**src/rtl/operator_pkg.sv**
```systemverilog
// operator_pkg: shared constants and helpers for the operator_unit ALU slice.
// Constants are held at 32 bits and sliced to the operand width N by users.
package operator_pkg;

   // Three-way compare results, sign-extended so any low slice stays correct
   localparam logic [31:0] CMP_GT = 32'h0000_0001;
   localparam logic [31:0] CMP_EQ = 32'h0000_0000;
   localparam logic [31:0] CMP_LT = 32'hFFFF_FFFF;

   // Quotient returned for a zero divisor (all ones, i.e. -1)
   localparam logic [31:0] DIV_BY_ZERO = 32'hFFFF_FFFF;

   // True when a shift amount pushes every operand bit out of the word
   function automatic logic shamt_saturates(input logic [31:0] amt,
                                            input logic [31:0] width);
      return (amt >= width);
   endfunction

endpackage

```
**src/rtl/operator_div.sv**
```systemverilog
// operator_div: combinational signed divider, quotient truncated toward zero.
// Only instantiated when OPERATOR_DIV_EN is defined.
// Zero divisor yields -1; the most-negative / -1 case wraps to most-negative.
module operator_div
   import operator_pkg::*;
#(
   parameter int N = 4
) (
   input  logic [N-1:0] a,
   input  logic [N-1:0] b,
   output logic [N-1:0] q
);

   localparam logic [N-1:0] MIN_NEG  = {1'b1, {(N-1){1'b0}}};
   localparam logic [N-1:0] ALL_ONES = {N{1'b1}};

   // Quotient selection with the two special cases resolved first
   always_comb begin
      q = '0;
      if (b == '0) begin
         q = DIV_BY_ZERO[N-1:0];
      end else if ((a == MIN_NEG) && (b == ALL_ONES)) begin
         q = MIN_NEG;
      end else begin
         q = $signed(a) / $signed(b);
      end
   end

endmodule

```
**src/rtl/operator_unit.sv**
```systemverilog
// operator_unit: computes every ALU result of two signed N-bit operands in
// parallel and registers them, giving a single stage with one-cycle latency.
// Opcode selection happens downstream.
// Optional feature macro: OPERATOR_DIV_EN (when undefined, r_div is always 0).
module operator_unit
   import operator_pkg::*;
#(
   parameter int N = 4
) (
   input  logic         clk,
   input  logic         rst,
   input  logic         in_valid,
   input  logic [N-1:0] a,
   input  logic [N-1:0] b,
   output logic         out_valid,
   output logic [N-1:0] r_mov,
   output logic [N-1:0] r_compare,
   output logic [N-1:0] r_add,
   output logic [N-1:0] r_sub,
   output logic [N-1:0] r_mul,
   output logic [N-1:0] r_div,
   output logic [N-1:0] r_xor,
   output logic [N-1:0] r_and,
   output logic [N-1:0] r_not,
   output logic [N-1:0] r_shl,
   output logic [N-1:0] r_shr
);

   logic signed [N-1:0] a_sg_s;
   logic signed [N-1:0] b_sg_s;
   logic [N-1:0] cmp_s, add_s, sub_s, mul_s, div_s;
   logic [N-1:0] shl_s, shr_s;

   logic         valid_r;
   logic [N-1:0] mov_r, cmp_r, add_r, sub_r, mul_r, div_r;
   logic [N-1:0] xor_r, and_r, not_r, shl_r, shr_r;

   assign a_sg_s = a;
   assign b_sg_s = b;

   // Add, subtract and multiply wrap modulo 2^N. The low N bits of a product
   // do not depend on signedness, so an N-bit multiply gives them directly.
   assign add_s = a + b;
   assign sub_s = a - b;
   assign mul_s = a * b;

   // Signed three-way compare
   always_comb begin
      cmp_s = CMP_EQ[N-1:0];
      if (a_sg_s > b_sg_s) begin
         cmp_s = CMP_GT[N-1:0];
      end else if (a_sg_s == b_sg_s) begin
         cmp_s = CMP_EQ[N-1:0];
      end else begin
         cmp_s = CMP_LT[N-1:0];
      end
   end

   // Shifts by the raw unsigned pattern of b; oversize amounts saturate
   always_comb begin
      shl_s = '0;
      shr_s = '0;
      if (shamt_saturates(32'(b), 32'(N))) begin
         shl_s = '0;
         shr_s = {N{a[N-1]}};
      end else begin
         shl_s = a << b;
         shr_s = a_sg_s >>> b;
      end
   end

`ifdef OPERATOR_DIV_EN
   operator_div #(
      .N (N)
   ) u_div (
      .a (a),
      .b (b),
      .q (div_s)
   );
`else
   assign div_s = '0;
`endif

   // Result bank: reset clears, valid loads, otherwise results hold
   always_ff @(posedge clk) begin
      if (rst) begin
         valid_r <= 1'b0;
         mov_r   <= '0;
         cmp_r   <= '0;
         add_r   <= '0;
         sub_r   <= '0;
         mul_r   <= '0;
         div_r   <= '0;
         xor_r   <= '0;
         and_r   <= '0;
         not_r   <= '0;
         shl_r   <= '0;
         shr_r   <= '0;
      end else if (in_valid) begin
         valid_r <= 1'b1;
         mov_r   <= b;
         cmp_r   <= cmp_s;
         add_r   <= add_s;
         sub_r   <= sub_s;
         mul_r   <= mul_s;
         div_r   <= div_s;
         xor_r   <= a ^ b;
         and_r   <= a & b;
         not_r   <= ~a;
         shl_r   <= shl_s;
         shr_r   <= shr_s;
      end else begin
         valid_r <= 1'b0;
      end
   end

   assign out_valid = valid_r;
   assign r_mov     = mov_r;
   assign r_compare = cmp_r;
   assign r_add     = add_r;
   assign r_sub     = sub_r;
   assign r_mul     = mul_r;
   assign r_div     = div_r;
   assign r_xor     = xor_r;
   assign r_and     = and_r;
   assign r_not     = not_r;
   assign r_shl     = shl_r;
   assign r_shr     = shr_r;

endmodule

```
**config.mk**
```make
export PLATFORM = ihp-sg13g2
export DESIGN_NAME = operator_unit
export DESIGN_NICKNAME = d
export VERILOG_FILES = /design/src/rtl/operator_pkg.sv /design/src/rtl/operator_div.sv /design/src/rtl/operator_unit.sv
export SDC_FILE = /design/constraint.sdc
export NUM_CORES = 1
export LEC_CHECK = 0
export BUFFER_PORTS_ARGS = -buffer_cell sg13g2_buf_4
export CAP_MARGIN = 40
export CORE_AREA = 18 18 108 111
export DETAILED_ROUTE_END_ITERATION = 6
export DIE_AREA = 0 0 126 129
export GPL_TIMING_DRIVEN = 0
export HOLD_SLACK_MARGIN = 0.08
export PLACE_DENSITY = 0.78
export SETUP_SLACK_MARGIN = 0.02
export SYNTH_ARGS = -nofsm -noshare
export SYNTH_HDL_FRONTEND = slang
export SYNTH_SLANG_ARGS = --single-unit
```
**constraint.sdc**
```tcl
create_clock -name clk -period 0.8 [get_ports clk]
set_input_delay 0.12 -clock clk [delete_from_list [all_inputs] [get_ports clk]]
set_output_delay 0.12 -clock clk [all_outputs]
set_load 0.03 [all_outputs]
```
**ihp-sg13g2_excerpts/config.mk**
```make
# Excerpt of ihp-sg13g2/config.mk
# A value set with ?= is a default, which the design's own settings replace.
export DONT_USE_CELLS += \
sg13g2_lgcp_1 \
sg13g2_sighold \
sg13g2_slgcp_1 \
sg13g2_dfrbp_2
export IO_PLACER_V ?= Metal2
export IO_PLACER_H ?= Metal3
export CORE_MARGIN ?= 17.5
export PLACE_DENSITY ?= 0.65
export MIN_ROUTING_LAYER    ?= Metal2
export MAX_ROUTING_LAYER    ?= Metal5
```
**ihp-sg13g2_excerpts/tech.lef**
```lef
# Excerpt of ihp-sg13g2/lef/sg13g2_tech.lef
LAYER Metal2
  TYPE ROUTING ;
  DIRECTION VERTICAL ;
  PITCH 0.48 ;
  WIDTH 0.20 ;
END Metal2
LAYER Metal3
  TYPE ROUTING ;
  DIRECTION HORIZONTAL ;
  PITCH 0.42 ;
  WIDTH 0.20 ;
END Metal3
LAYER Metal4
  TYPE ROUTING ;
  DIRECTION VERTICAL ;
  PITCH 0.48 ;
  WIDTH 0.20 ;
END Metal4
LAYER Metal5
  TYPE ROUTING ;
  DIRECTION HORIZONTAL ;
  PITCH 0.42 ;
  WIDTH 0.20 ;
END Metal5
# Excerpt of ihp-sg13g2/lef/sg13g2_stdcell.lef
SITE CoreSite
  CLASS CORE ;
  SIZE 0.48 BY 3.78 ;
END CoreSite
```
**ihp-sg13g2_excerpts/setRC.tcl**
```tcl
# Excerpt of ihp-sg13g2/setRC.tcl
# Resistance in kohm and capacitance in pF, per um of wire. Final timing uses extracted values instead.
set_layer_rc -layer Metal2 -resistance 2.53519E-03 -capacitance 1.69121E-04
set_layer_rc -layer Metal3 -resistance 1.54329E-03 -capacitance 1.82832E-04
set_layer_rc -layer Metal4 -resistance 6.31424E-04 -capacitance 1.66454E-04
set_layer_rc -layer Metal5 -resistance 6.84051E-04 -capacitance 8.57431E-05
set_wire_rc -signal -resistance 2.07259E-03 -capacitance 1.73072E-04
set_wire_rc -clock -resistance 2.48603E-03 -capacitance 1.44812E-04
```
**ihp-sg13g2_excerpts/cells.lib**
```liberty
/* Parts of the Liberty data used for synthesis and timing (excerpt, values as in the source). It
   holds, for a selection of cell families, the type with the most instances after synthesis (run
   1). It also covers part of the worst setup path after synthesis (run 1). Delay tables are given
   for some arcs of that path. Where several tables fit an arc's edges, the slowest sets its delay;
   tables that set no delay on this path are left out. The other tables are samples, cut to their
   first index points. Everything else is left out. */
/* ihp-sg13g2/lib/sg13g2_stdcell_typ_1p20V_25C.lib */
library (sg13g2_stdcell_typ_1p20V_25C) {
  delay_model : table_lookup;
  capacitive_load_unit (1,pf);
  leakage_power_unit : "1pW";
  time_unit : "1ns";
  voltage_unit : "1V";
  nom_temperature : 25;
  nom_voltage : 1.2;
  operating_conditions (sg13g2_stdcell_typ_1p20V_25C) {
    process : 1;
    temperature : 25;
    voltage : 1.2;
  }
  power_lut_template (POWER_7x7ds1) {
    variable_1 : input_transition_time;
    variable_2 : total_output_net_capacitance;
  }
  lu_table_template (TIMING_DELAY_7x7ds1) {
    variable_1 : input_net_transition;
    variable_2 : total_output_net_capacitance;
  }
  power_lut_template (passive_POWER_7x1ds1) {
    variable_1 : input_transition_time;
  }
  cell (sg13g2_a21oi_1) {
    area : 9.072;
    cell_leakage_power : 114.477;
    pin (Y) {
      direction : "output";
      function : "!((A1*A2)+B1)";
    }
    pin (A1) {
      direction : "input";
      capacitance : 0.00301392;
    }
    pin (A2) {
      direction : "input";
      capacitance : 0.00304949;
    }
    pin (B1) {
      direction : "input";
      capacitance : 0.00287829;
    }
  }
  cell (sg13g2_and2_1) {
    area : 9.072;
    pin (X) {
      direction : "output";
      function : "(A*B)";
      timing () {
        related_pin : "B";
        timing_sense : positive_unate;
        timing_type : combinational;
        cell_fall (TIMING_DELAY_7x7ds1) {
          index_1 ("0.0186, 0.0966, 0.174, 0.3294, 0.6408, 1.263, 2.5074");
          index_2 ("0.001, 0.0234, 0.039, 0.0648, 0.108, 0.18, 0.3");
          values ( \
            "0.0614448, 0.117965, 0.153018, 0.210706, 0.306659, 0.466508, 0.732921", \
            "0.0973659, 0.155017, 0.190214, 0.247848, 0.344, 0.503835, 0.770086", \
            "0.120862, 0.179861, 0.215178, 0.272913, 0.36892, 0.528953, 0.795142", \
            "0.154212, 0.216689, 0.252002, 0.309939, 0.406068, 0.566132, 0.832455", \
            "0.199945, 0.269128, 0.304506, 0.362277, 0.458214, 0.618285, 0.88465", \
            "0.256306, 0.336777, 0.373573, 0.431159, 0.526749, 0.68673, 0.952606", \
            "0.325908, 0.424188, 0.463893, 0.524454, 0.62005, 0.77953, 1.04597" \
          );
        }
      }
    }
    pin (A) {
      direction : "input";
      capacitance : 0.00254256;
    }
    pin (B) {
      direction : "input";
      capacitance : 0.00253612;
    }
  }
  cell (sg13g2_dfrbpq_1) {
    area : 48.9888;
    cell_leakage_power : 510.516;
    pin (Q) {
      direction : "output";
      function : "IQ";
    }
    pin (CLK) {
      direction : "input";
      capacitance : 0.00276968;
      internal_power () {
        rise_power (passive_POWER_7x1ds1) {
          index_1 ("0.0186, 0.0966, 0.174");
          values ( \
            "0.0110468, 0.0106605, 0.0106869" \
          );
        }
      }
    }
    pin (D) {
      direction : "input";
      capacitance : 0.00141962;
    }
    pin (RESET_B) {
      direction : "input";
      capacitance : 0.00508666;
    }
    ff (IQ,IQN) {
      clear : "RESET_B'";
      clocked_on : "CLK";
      next_state : "D";
    }
  }
  cell (sg13g2_mux2_1) {
    area : 18.144;
    pin (X) {
      direction : "output";
      function : "(!S*A0)+(S*A1)";
      timing () {
        related_pin : "S";
        timing_sense : negative_unate;
        timing_type : combinational;
        when : "(A0 * !A1)";
        cell_fall (TIMING_DELAY_7x7ds1) {
          index_1 ("0.0186, 0.0966, 0.174, 0.3294, 0.6408, 1.263, 2.5074");
          index_2 ("0.001, 0.0234, 0.039, 0.0648, 0.108, 0.18, 0.3");
          values ( \
            "0.138607, 0.204684, 0.240811, 0.299048, 0.395457, 0.555442, 0.821987", \
            "0.171992, 0.237997, 0.274246, 0.332492, 0.428918, 0.58914, 0.855724", \
            "0.193266, 0.259153, 0.295551, 0.353757, 0.450214, 0.610351, 0.876965", \
            "0.223782, 0.289763, 0.326061, 0.384371, 0.480781, 0.640974, 0.90745", \
            "0.268417, 0.334422, 0.370815, 0.429111, 0.525507, 0.685743, 0.952196", \
            "0.330238, 0.396961, 0.433315, 0.491585, 0.588106, 0.748273, 1.01484", \
            "0.412935, 0.481315, 0.517845, 0.576458, 0.672935, 0.833431, 1.0999" \
          );
        }
      }
    }
    pin (A0) {
      direction : "input";
      capacitance : 0.00278055;
    }
    pin (A1) {
      direction : "input";
      capacitance : 0.00288461;
    }
    pin (S) {
      direction : "input";
      capacitance : 0.00505031;
    }
  }
  cell (sg13g2_nand2_1) {
    area : 7.2576;
    cell_leakage_power : 81.2456;
    pin (Y) {
      direction : "output";
      function : "!(A*B)";
      internal_power () {
        related_pin : "B";
        rise_power (POWER_7x7ds1) {
          index_1 ("0.0186, 0.0966, 0.174");
          index_2 ("0.001, 0.0234");
          values ( \
            "0.00191815, 0.00206323", \
            "0.00176814, 0.00192937", \
            "0.00188254, 0.00186873" \
          );
        }
      }
    }
    pin (A) {
      direction : "input";
      capacitance : 0.00288593;
    }
    pin (B) {
      direction : "input";
      capacitance : 0.00297812;
    }
  }
  cell (sg13g2_nor2_1) {
    area : 7.2576;
    cell_leakage_power : 82.9235;
    pin (Y) {
      direction : "output";
      function : "!(A+B)";
    }
    pin (A) {
      direction : "input";
      capacitance : 0.00304068;
    }
    pin (B) {
      direction : "input";
      capacitance : 0.00291906;
    }
  }
}
```
[The excerpt's cells in the synthesized netlist (run 1)]
Cells by type
  nand2_1: count 39, area 283.0 um2
  dfrbpq_1: count 36, area 1763.6 um2
  a21oi_1: count 31, area 281.2 um2
  nor2_1: count 26, area 188.7 um2
  and2_1: count 7, area 63.5 um2
  mux2_1: count 4, area 72.6 um2
  other types (26): count 113, area 1148.4 um2
  total: count 256, area 3801.1 um2

[Worst setup path after synthesis (run 1), arc by arc]
No wires, ideal clock.
Start of the path
  kind: input -> register
  arrival at the input port: 0.1200 ns
Arcs
  buf_2: arc A->X, edges fall->fall, slew at the input 0.0000 ns, output load 0.0235 pF, cell delay 0.0824 ns
  buf_2: arc A->X, edges fall->fall, slew at the input 0.0478 ns, output load 0.0288 pF, cell delay 0.1122 ns
  and2_1: arc B->X, edges fall->fall, slew at the input 0.0564 ns, output load 0.0057 pF, cell delay 0.0908 ns
  a21oi_1: arc B1->Y, edges fall->rise, slew at the input 0.0298 ns, output load 0.0051 pF, cell delay 0.0728 ns
  mux2_1: arc S->X, edges rise->fall, slew at the input 0.0706 ns, output load 0.0030 pF, cell delay 0.1668 ns
  a21oi_1: arc A2->Y, edges fall->rise, slew at the input 0.0358 ns, output load 0.0014 pF, cell delay 0.0636 ns
End of the path
  data arrival time: 0.7086 ns
  required time: 0.6738 ns
  slack: -0.0347 ns

==> flow_summary.json, run 1 <==
{
  "clock.fmax_mhz": 1190,
  "pin_count_of_the_biggest_net_entering_global_routing": 9,
  "cell_with_the_largest_stage_delay_on_the_worst_path": "sg13g2_a221oi_1",
  "crit_path_max_incr_delay_ns": 0.25,
  "synth_top_cells_by_area": "sg13g2_dfrbpq_1 46%, sg13g2_nand2_1 7.4%, sg13g2_a21oi_1 7.4%",
  "synth.lib_cells_used.distinct": 32,
  "yosysMostFrequentCell": "sg13g2_nand2_1",
  "clkTransAtPathRegs_ns": 0.04,
  "timing_max_transition_violations_final": 0,
  "cts_inserted_buffers": 9,
  "die_area_mm2": 0.0163,
  "dr_total_vias": 2122,
  "setup_tns_ns": -0.0411,
  "gr-total-overflow": 0,
  "final.period_utilization_pct": 105,
  "design.final.nets": 396,
  "route.metal4.wl_um": 841,
  "power_per_cell_area_mw_per_mm2": 771,
  "synthesis.yosys.warnings": 1,
  "areaGrowthSynthToFinish_pct": 47.7,
  "crit_required_ns": 0.89,
  "regToRegSetupSlack_ns": 0.27,
  "die_height_um": 129,
  "crit_top_cell": "sg13g2_buf_16",
  "cp-end-kind": "flip-flop",
  "timing.setup.critical_path_class": "input pin to flip-flop",
  "clock_latency_ns": 0.22,
  "die_w_um": 126,
  "r2r.worst_path.cells": 3,
  "drt_iter0_drc": 211,
  "antenna_found_initial": 0,
  "drive_above_1_share_pct": 25.1,
  "maxCapViolations": 0,
  "fin_skew_ns": 0,
  "cts_tree": "done",
  "detail_route.wirelength_mm": 9.70,
  "length_of_routed_metal3_wiring_mm": 3.88,
  "post-synth-top-area-fraction_pct": 46.4,
  "hp-start": "b[3]",
  "detail_route.first_pass.iterations": 4,
  "most_common_library_cells_after_synthesis": "39 x sg13g2_nand2_1, 36 x sg13g2_dfrbpq_1, 31 x sg13g2_a21oi_1, 26 x sg13g2_nor2_1, 20 x sg13g2_buf_1",
  "layout_min_cycle_time_ns": 0.841,
  "placementRows": 24,
  "yosys_register_bits": 36,
  "grt_pass1_vias": 2050,
  "grt_first_pass_wirelength_mm": 13.7,
  "number_of_hold_slack_violations_in_the_final_timing_report": 0,
  "min_path_type": "input pin to flip-flop",
  "tightestPinTransition_ns": 0.219,
  "max_fanout_violation_count": 0,
  "postSynthAreaPerCell_um2": 14.8,
  "run_status": "finished, violations left",
  "core-area_mm2": 0.00814,
  "clock_path_buffers": 2,
  "setup_failing_eps_final": 1,
  "unrepaired_setup_endpoints_after_global_routing": "yes",
  "holdBufCountCts": 0,
  "synthesis.area_mm2": 0.00380,
  "synthFlopType": "sg13g2_dfrbpq_1",
  "route.detailed.wl_per_inst_um": 25.1,
  "num_antenna_cells": 0,
  "worstHoldEndpoint": "r_mov[3]$_SDFFE_PP0P_",
  "share_of_the_yosys_chip_area_belonging_to_registers_pct": 46.4,
  "holdPathStages": 3,
  "number_of_vias_per_cell": 5.48,
  "tapcell.inserted": 0,
  "clock_sinks": 36,
  "cts_htree_levels": 3,
  "floorplan.initialDensity_pct": 46.7,
  "synth_top_area_cell": "sg13g2_dfrbpq_1",
  "post-route-worst-setup-slack_ns": -0.0411,
  "antenna_left": 0,
  "drc": 0,
  "failed_checks": "negative setup slack",
  "post-route-cell-area_mm2": 0.00562,
  "irDropWorstVdd_mv": 14.7,
  "timing.critical_path.cells": "buf_16, buf_16, buf_16, nand3_1, a221oi_1, a21oi_1, nor3_1",
  "timing.rr.start": "r_compare[2]$_SDFFE_PP0P_",
  "timing.critical_path.fanout_max": 7,
  "pin_count": 56,
  "worstPathArrival_ns": 0.93,
  "maxSlewHeadroom_pct": 91.3,
  "fillcell_total": 401,
  "postSynthCellCount": 256,
  "wire_length_the_detailed_router_placed_on_metal2_mm": 4.98,
  "place_worst_setup_slack_ns": -0.397,
  "groute.usage.overall_pct": 7.85,
  "gp_routability_congestion": 0.484,
  "detail_placement_hpwl_mm": 6.98,
  "buffer_ports.inserted": 46,
  "critical_path.startpoint_type": "input pin",
  "placed_area_mm2": 0.00499,
  "p_leak_nw": 205,
  "reg2reg_end": "r_compare[2]$_SDFFE_PP0P_",
  "clockRootBuffer": "sg13g2_buf_4"
}
layer usage:
| layer | GRT usage (%) | up-vias | share of wire, % |
|---|---|---|---|
| Metal1 | - | 1088 | - |
| Metal2 | 21.0 | 940 | 51 |
| Metal3 | 11.4 | 94 | 40 |
| Metal4 | 0.395 | 0 | 8.7 |
| Metal5 | 0 | - | 0 |
layout make-up:
cell class / count / area [um^2] / share of cell area, %
tie cells: 40 / 290 / 5.17
flip-flops and latches: 36 / 1770 / 31.5
clock buffers: 9 / 131 / 2.33
repair buffers: 80 / 1200 / 21.4
plain buffers: 30 / 457 / 8.14
inverters: 5 / 29.0 / 0.517
clock inverters: 4 / 21.8 / 0.388
multi-input cells: 183 / 1720 / 30.6
timing repair:
item                                   CTS  global route
resized for setup                       28            24
pin swaps                               10            14
setup buffers                            5            12
endpoints found under the hold margin    0             0
setup endpoints to repair               27            26
cells in the final DEF (no fill, tap or decap), types with 3 or more instances in the layout:
master	n
sg13g2_xnor2_1	6
sg13g2_o21ai_1	11
sg13g2_xor2_1	4
sg13g2_a21oi_1	31
sg13g2_buf_2	9
sg13g2_and2_1	6
sg13g2_buf_8	6
sg13g2_nor3_1	4
sg13g2_nand4_1	3
sg13g2_nand2b_1	8
sg13g2_mux2_1	4
sg13g2_tiehi	36
sg13g2_nand3_1	15
sg13g2_buf_4	59
sg13g2_dfrbpq_1	34
sg13g2_nand2_2	3
sg13g2_inv_1	8
sg13g2_buf_1	35
sg13g2_nor2_1	26
sg13g2_nor2b_1	7
sg13g2_buf_16	10
sg13g2_nand2_1	37
sg13g2_tielo	4
worst max-delay path: cells and delay by family:
kind	cells	cell delay, ns
and+or+nand+nor	2	0.25
AOI/OAI and AO/OA	2	0.38
buffers and inverters	3	0.18
worst max path at each step:
stage	start	endpoint	slack [ns]	cells past startpoint
2_1_floorplan	b[0]	r_sub[3]$_SDFFE_PP0P_	-0.02	6
3_3_place_gp	in_valid	r_shr[0]$_SDFFE_PP0P_	-0.23	5
3_5_place_dp	in_valid	r_mov[1]$_SDFFE_PP0P_	-0.40	8
4_1_cts	a[1]	r_mul[3]$_SDFFE_PP0P_	0.02	8
5_1_grt	b[2]	r_mul[3]$_SDFFE_PP0P_	-0.04	7
6_report	b[2]	r_mul[3]$_SDFFE_PP0P_	-0.04	7
through the flow:
step           std cells  hold WS [ns]  power (mW)  util, %
2_1_floorplan        294         0.230        3.08        -
3_3_place_gp         340         0.289        3.33     59.7
3_5_place_dp         357         0.298        3.36     61.3
4_1_cts              375         0.105        4.28     65.1
5_1_grt              387         0.102        4.51     69.0
6_report             387         0.116        4.33     69.0
flip-flops by register name (all words and copies together) (netlist names):
register   cells
r_sub          3
r_compare      2
r_mov          4
r_not          4
r_add          4
r_shl          4
r_shr          4
r_mul          4
r_xor          3
r_and          3
out_valid      1
kinds of logic after synthesis:
kind of cell,Yosys count,share of synthesized area (%)
XOR/XNOR,10,3.82
multiplexers,4,1.91
other,2,0.382
AO/OA/AOI/OAI,49,12.4
flip-flops,36,46.4
AND/OR/NAND/NOR,120,26.3
buffers and inverters,35,8.74
report_power, final:
| part | internal, mW | total, mW | switching, mW |
|---|---|---|---|
| Combinational | 0.420 | 0.870 | 0.450 |
| Sequential | 2.56 | 2.59 | 0.0372 |
| Clock | 0.427 | 0.864 | 0.436 |
| Total | 3.40 | 4.33 | 0.923 |
(Power assumes the default switching activity.)
==> inputs of run 2 (changes only) <==
==> constraint.sdc (replaced) <==
create_clock -name clk -period 0.8 [get_ports clk]
set_input_delay 0.12 -clock clk [delete_from_list [all_inputs] [get_ports clk]]
set_output_delay 0.12 -clock clk [all_outputs]
set_load 0.01 [all_outputs]
==> flow_summary.json, run 2 (synthesis gave the netlist of run 1 again) <==
{
  "num_antenna_cells": 0,
  "pin_count": 56,
  "die_w_um": 126,
  "route.detailed.wl_per_inst_um": 25.3,
  "drive_above_1_share_pct": 25.1,
  "cp-end-kind": "flip-flop",
  "grt_pass1_vias": 2050,
  "min_path_type": "input pin to flip-flop",
  "gr-total-overflow": 0,
  "core-area_mm2": 0.00814,
  "cts_inserted_buffers": 9,
  "buffer_ports.inserted": 46,
  "most_common_library_cell_in_the_layout_ignoring_fill_and_taps": "sg13g2_buf_4",
  "cell_internal_pwr_mw": 3.40,
  "layout_min_cycle_time_ns": 0.833,
  "die_height_um": 129,
  "cts_tree": "done",
  "hold-worst-slack_ns": 0.114,
  "detail_route.first_pass.iterations": 4,
  "design.final.nets": 395,
  "grt_first_pass_wirelength_mm": 13.7,
  "power_frac_clock_pct": 20.4,
  "worstPathArrival_ns": 0.93,
  "fillcell_total": 402,
  "antenna_found_initial": 0,
  "setup_failing_eps_final": 1,
  "max_fanout_violation_count": 0,
  "timing.critical_path.fanout_max": 7,
  "clock_sinks": 36,
  "antenna_left": 0,
  "timing_max_transition_violations_final": 0,
  "drc": 0,
  "clockRootBuffer": "sg13g2_buf_4",
  "finish.cell_count_without_fillers": 386,
  "tapcell.inserted": 0,
  "floorplan.initialDensity_pct": 46.7,
  "p_switching_mw": 0.832,
  "timing.setup.critical_path_class": "input pin to flip-flop",
  "maxCapViolations": 0,
  "holdBufCountCts": 0,
  "number_of_hold_slack_violations_in_the_final_timing_report": 0,
  "p_leak_nw": 206,
  "setup_tns_ns": -0.0327,
  "dpl.cell_count": 357,
  "tightestPinTransition_ns": 0.218,
  "areaGrowthSynthToFinish_pct": 47.5,
  "clock.fmax_mhz": 1200,
  "multiInputGateArea_mm2": 0.00172,
  "irDropWorstVdd_mv": 14.4,
  "clock_path_buffers": 2,
  "maxSlewHeadroom_pct": 91.3,
  "critical_path.startpoint_type": "input pin",
  "dr_total_vias": 2117,
  "part_of_the_total_power_dissipated_in_sequential_elements_pct": 61.3,
  "pin_count_of_the_biggest_net_entering_global_routing": 9,
  "groute.usage.overall_pct": 7.85,
  "placementRows": 24,
  "power.switching_fraction_pct": 19.7,
  "placed_area_mm2": 0.00499,
  "die_area_mm2": 0.0163,
  "detail_placement_hpwl_mm": 6.98,
  "p_comb_share_pct": 18.3,
  "power_per_cell_area_mw_per_mm2": 755,
  "unrepaired_setup_endpoints_after_global_routing": "yes",
  "gp_routability_congestion": 0.484,
  "mostFrequentLayoutCells": "59 x sg13g2_buf_4, 37 x sg13g2_nand2_1, 36 x sg13g2_tiehi",
  "clock_latency_ns": 0.22,
  "failed_checks": "negative setup slack",
  "number_of_vias_per_cell": 5.48,
  "crit_required_ns": 0.89,
  "final.period_utilization_pct": 104,
  "fin_skew_ns": 0,
  "cts_htree_levels": 3,
  "run_status": "finished, violations left",
  "clkTransAtPathRegs_ns": 0.04,
  "post-route-worst-setup-slack_ns": -0.0327,
  "post-route-cell-area_mm2": 0.00561,
  "ff_latch_area_mm2": 0.00177,
  "detail_route.wirelength_mm": 9.76,
  "drt_iter0_drc": 179
}
==> run 2: per-stage QoR <==
step	power, mW	worst slack [ns]	util, %
global placement	3.23	-0.231	59.7
global route	4.41	-0.0364	68.9
CTS	4.18	0.0211	65.1
floorplan	2.99	-0.0161	-
detailed placement	3.27	-0.397	61.3
finish	4.23	-0.0327	68.9
==> run 2: metal layers <==
layer | vias to the layer above | global-route usage, % | routed length [um]
Metal3 | 78 | 11.4 | 3900
Metal1 | 1085 | - | -
Metal2 | 954 | 21.0 | 5290
Metal4 | 0 | 0.395 | 574
Metal5 | - | 0 | 0
==> run 2: critical path, stage by stage <==
cell and delay, ns:
sg13g2_buf_16 0.05, sg13g2_buf_16 0.06, sg13g2_buf_16 0.07, sg13g2_nand3_1 0.14
sg13g2_a221oi_1 0.25, sg13g2_a21oi_1 0.13, sg13g2_nor3_1 0.11
==> run 2: final timing paths <==
check                           cells after the start             startpoint               endpoint  slack (ns)
worst max-delay path                                7                   b[2]  r_mul[3]$_SDFFE_PP0P_       -0.03
worst min-delay path                                3                   b[3]  r_mov[3]$_SDFFE_PP0P_        0.11
worst max register to register                      2  r_shl[3]$_SDFFE_PP0P_  r_shl[3]$_SDFFE_PP0P_        0.29
worst min register to register                      2  r_not[3]$_SDFFE_PP0P_  r_not[3]$_SDFFE_PP0P_        0.31
==> run 2: cell type report <==
cell class                 instances  area share (%)
sequential                        36            31.5
multi-input combinational        183            30.7
timing repair buffer              79            21.3
buffer                            30            8.15
tie                               40            5.18
clock buffer                       9            2.33
inverter                           5           0.518
clock inverter                     4           0.388
==> run 2: repair_timing <==
action                                  4_1_cts  5_1_grt
endpoints found under the setup margin       27       26
setup buffers                                 5       11
pin swaps                                    10       14
resized for setup                            28       24
==> run 2: power groups by stage <==
stage | sequential [mW] | combinational (mW) | clock [mW]
6_report | 2.59 | 0.776 | 0.862
2_1_floorplan | 2.63 | 0.357 | 0
3_3_place_gp | 2.62 | 0.615 | 0
3_5_place_dp | 2.62 | 0.646 | 0
4_1_cts | 2.59 | 0.691 | 0.899
5_1_grt | 2.60 | 0.835 | 0.974
==> inputs of run 3 (changes only) <==
==> constraint.sdc (replaced) <==
create_clock -name clk -period 0.8 [get_ports clk]
set_input_delay 0.04 -clock clk [delete_from_list [all_inputs] [get_ports clk]]
set_output_delay 0.04 -clock clk [all_outputs]
set_load 0.01 [all_outputs]
==> flow_summary.json, run 3 (synthesis gave the netlist of run 1 again) <==
{
  "part_of_the_total_power_dissipated_in_sequential_elements_pct": 63.1,
  "number_of_hold_slack_violations_in_the_final_timing_report": 0,
  "core-area_mm2": 0.00814,
  "fin_skew_ns": 0,
  "dr_total_vias": 2043,
  "most_common_library_cell_in_the_layout_ignoring_fill_and_taps": "sg13g2_buf_4",
  "timing.critical_path.fanout_max": 8,
  "die_w_um": 126,
  "pin_count_of_the_biggest_net_entering_global_routing": 9,
  "p_switching_mw": 0.794,
  "worstPathArrival_ns": 0.92,
  "clock.fmax_mhz": 1220,
  "floorplan.initialDensity_pct": 46.7,
  "detail_placement_hpwl_mm": 7.12,
  "groute.usage.overall_pct": 7.85,
  "clkTransAtPathRegs_ns": 0.04,
  "cp-end-kind": "flip-flop",
  "detail_route.wirelength_mm": 8.95,
  "gp_routability_congestion": 0.502,
  "hold-worst-slack_ns": 0.0610,
  "power.switching_fraction_pct": 19.3,
  "crit_family": "simple AND/OR/NAND/NOR gates",
  "detail_route.first_pass.iterations": 4,
  "die_area_mm2": 0.0163,
  "tapcell.inserted": 0,
  "p_leak_nw": 216,
  "maxSlewHeadroom_pct": 92.0,
  "power_per_cell_area_mw_per_mm2": 788,
  "drt_iter0_drc": 245,
  "p_comb_share_pct": 16.3,
  "irDropWorstVdd_mv": 20.7,
  "crit_path_max_incr_delay_ns": 0.12,
  "cell_with_the_largest_stage_delay_on_the_worst_path": "sg13g2_nor4_2",
  "timing_max_transition_violations_final": 0,
  "crit_top_cell": "sg13g2_buf_4",
  "design.final.nets": 387,
  "min_path_type": "input pin to flip-flop",
  "cell_internal_pwr_mw": 3.32,
  "fillcell_total": 435,
  "timing.critical_path.cells": "buf_4, buf_8, buf_4, nand3_1, buf_1, nor4_2, a221oi_1, and3_1, nor3_1",
  "post-route-worst-setup-slack_ns": -0.0206,
  "layout_min_cycle_time_ns": 0.821,
  "antenna_found_initial": 0,
  "gr-total-overflow": 0,
  "crit_required_ns": 0.89,
  "unrepaired_setup_endpoints_after_global_routing": "yes",
  "holdBufCountCts": 5,
  "run_status": "finished, violations left",
  "areaGrowthSynthToFinish_pct": 37.2,
  "tightestPinTransition_ns": 0.201,
  "clock_latency_ns": 0.22,
  "max_fanout_violation_count": 0,
  "clock_sinks": 36,
  "number_of_vias_per_cell": 5.40,
  "buffer_ports.inserted": 46,
  "grt_first_pass_wirelength_mm": 13.7,
  "timing.setup.critical_path_class": "input pin to flip-flop",
  "grt_pass1_vias": 2096,
  "power_frac_clock_pct": 20.6,
  "total_power_mw": 4.11,
  "cts_htree_levels": 3,
  "critical_path.n_buffers_inverters": 4,
  "setup_failing_eps_final": 1,
  "critical_path.startpoint_type": "input pin",
  "final.period_utilization_pct": 103,
  "clock_path_buffers": 2,
  "num_antenna_cells": 0,
  "route.detailed.wl_per_inst_um": 23.7,
  "mostFrequentLayoutCells": "60 x sg13g2_buf_4, 38 x sg13g2_nand2_1, 36 x sg13g2_dfrbpq_1, 36 x sg13g2_tiehi, 30 x sg13g2_a21oi_1",
  "maxCapViolations": 0,
  "placementRows": 24,
  "die_height_um": 129,
  "drc": 0,
  "failed_checks": "negative setup slack",
  "antenna_left": 0,
  "pin_count": 56,
  "cts_tree": "done",
  "drive_above_1_share_pct": 23.3,
  "cts_inserted_buffers": 9,
  "clockRootBuffer": "sg13g2_buf_4"
}
## run 3: repair_timing
| item | in CTS | in global routing |
|---|---|---|
| endpoints found under the setup margin | 26 | 22 |
| endpoints found under the hold margin | 6 | 1 |
| pin swaps | 1 | 6 |
| setup buffers | 2 | 2 |
| resized for setup | 10 | 15 |
| cloned | 0 | 0 |
## run 3: layout make-up
type                    count  area (um^2)  share of cell area (%)
tie cells                  40          290                    5.57
flip-flops and latches     36         1760                    33.8
clock buffers               9          131                    2.51
inverters                   5         27.2                   0.522
multi-input cells         183         1720                    33.0
plain buffers              30          305                    5.85
clock inverters             4         21.8                   0.418
repair buffers             71          954                    18.3
## run 3: worst paths after layout
kind / from / endpoint / slack (ns) / depth (start not counted)
setup / recovery: a[0] / r_mul[3]$_SDFFE_PP0P_ / -0.02 / 9
hold / removal: rst / out_valid$_SDFF_PP0_ / 0.06 / 2
setup reg to reg: r_sub[2]$_SDFFE_PP0P_ / r_sub[2]$_SDFFE_PP0P_ / 0.28 / 3
hold reg to reg: r_shl[0]$_SDFFE_PP0P_ / r_shl[0]$_SDFFE_PP0P_ / 0.31 / 2
## run 3: routing by layer
metal,routed length [um],share of wire [%],global-route usage (%),vias up
Metal1,-,-,-,1067
Metal2,4620,52,20.7,872
Metal3,3710,41,11.6,99
Metal4,598,6.7,0.517,5
Metal5,24,0.27,0,-
## run 3: power groups by stage
| stage | clock, mW | sequential [mW] | combinational (mW) |
|---|---|---|---|
| floorplan | 0 | 2.63 | 0.331 |
| global placement | 0 | 2.62 | 0.587 |
| detailed placement | 0 | 2.62 | 0.619 |
| finish | 0.845 | 2.59 | 0.672 |
| global route | 0.950 | 2.60 | 0.737 |
| CTS | 0.869 | 2.59 | 0.649 |
## run 3: stage by stage
stage	util (%)	instance area (um^2)	worst slack, ns	instances	setup TNS [ns]
final	64.0	5210	-0.0206	378	-0.0206
after global placement	58.3	4740	-0.138	340	-3.21
after CTS	63.1	5140	0.0210	377	0
after detailed placement	59.8	4870	-0.345	357	-7.78
after global routing	64.0	5210	-0.0542	378	-0.0542
after floorplan	-	4080	0.0453	294	0
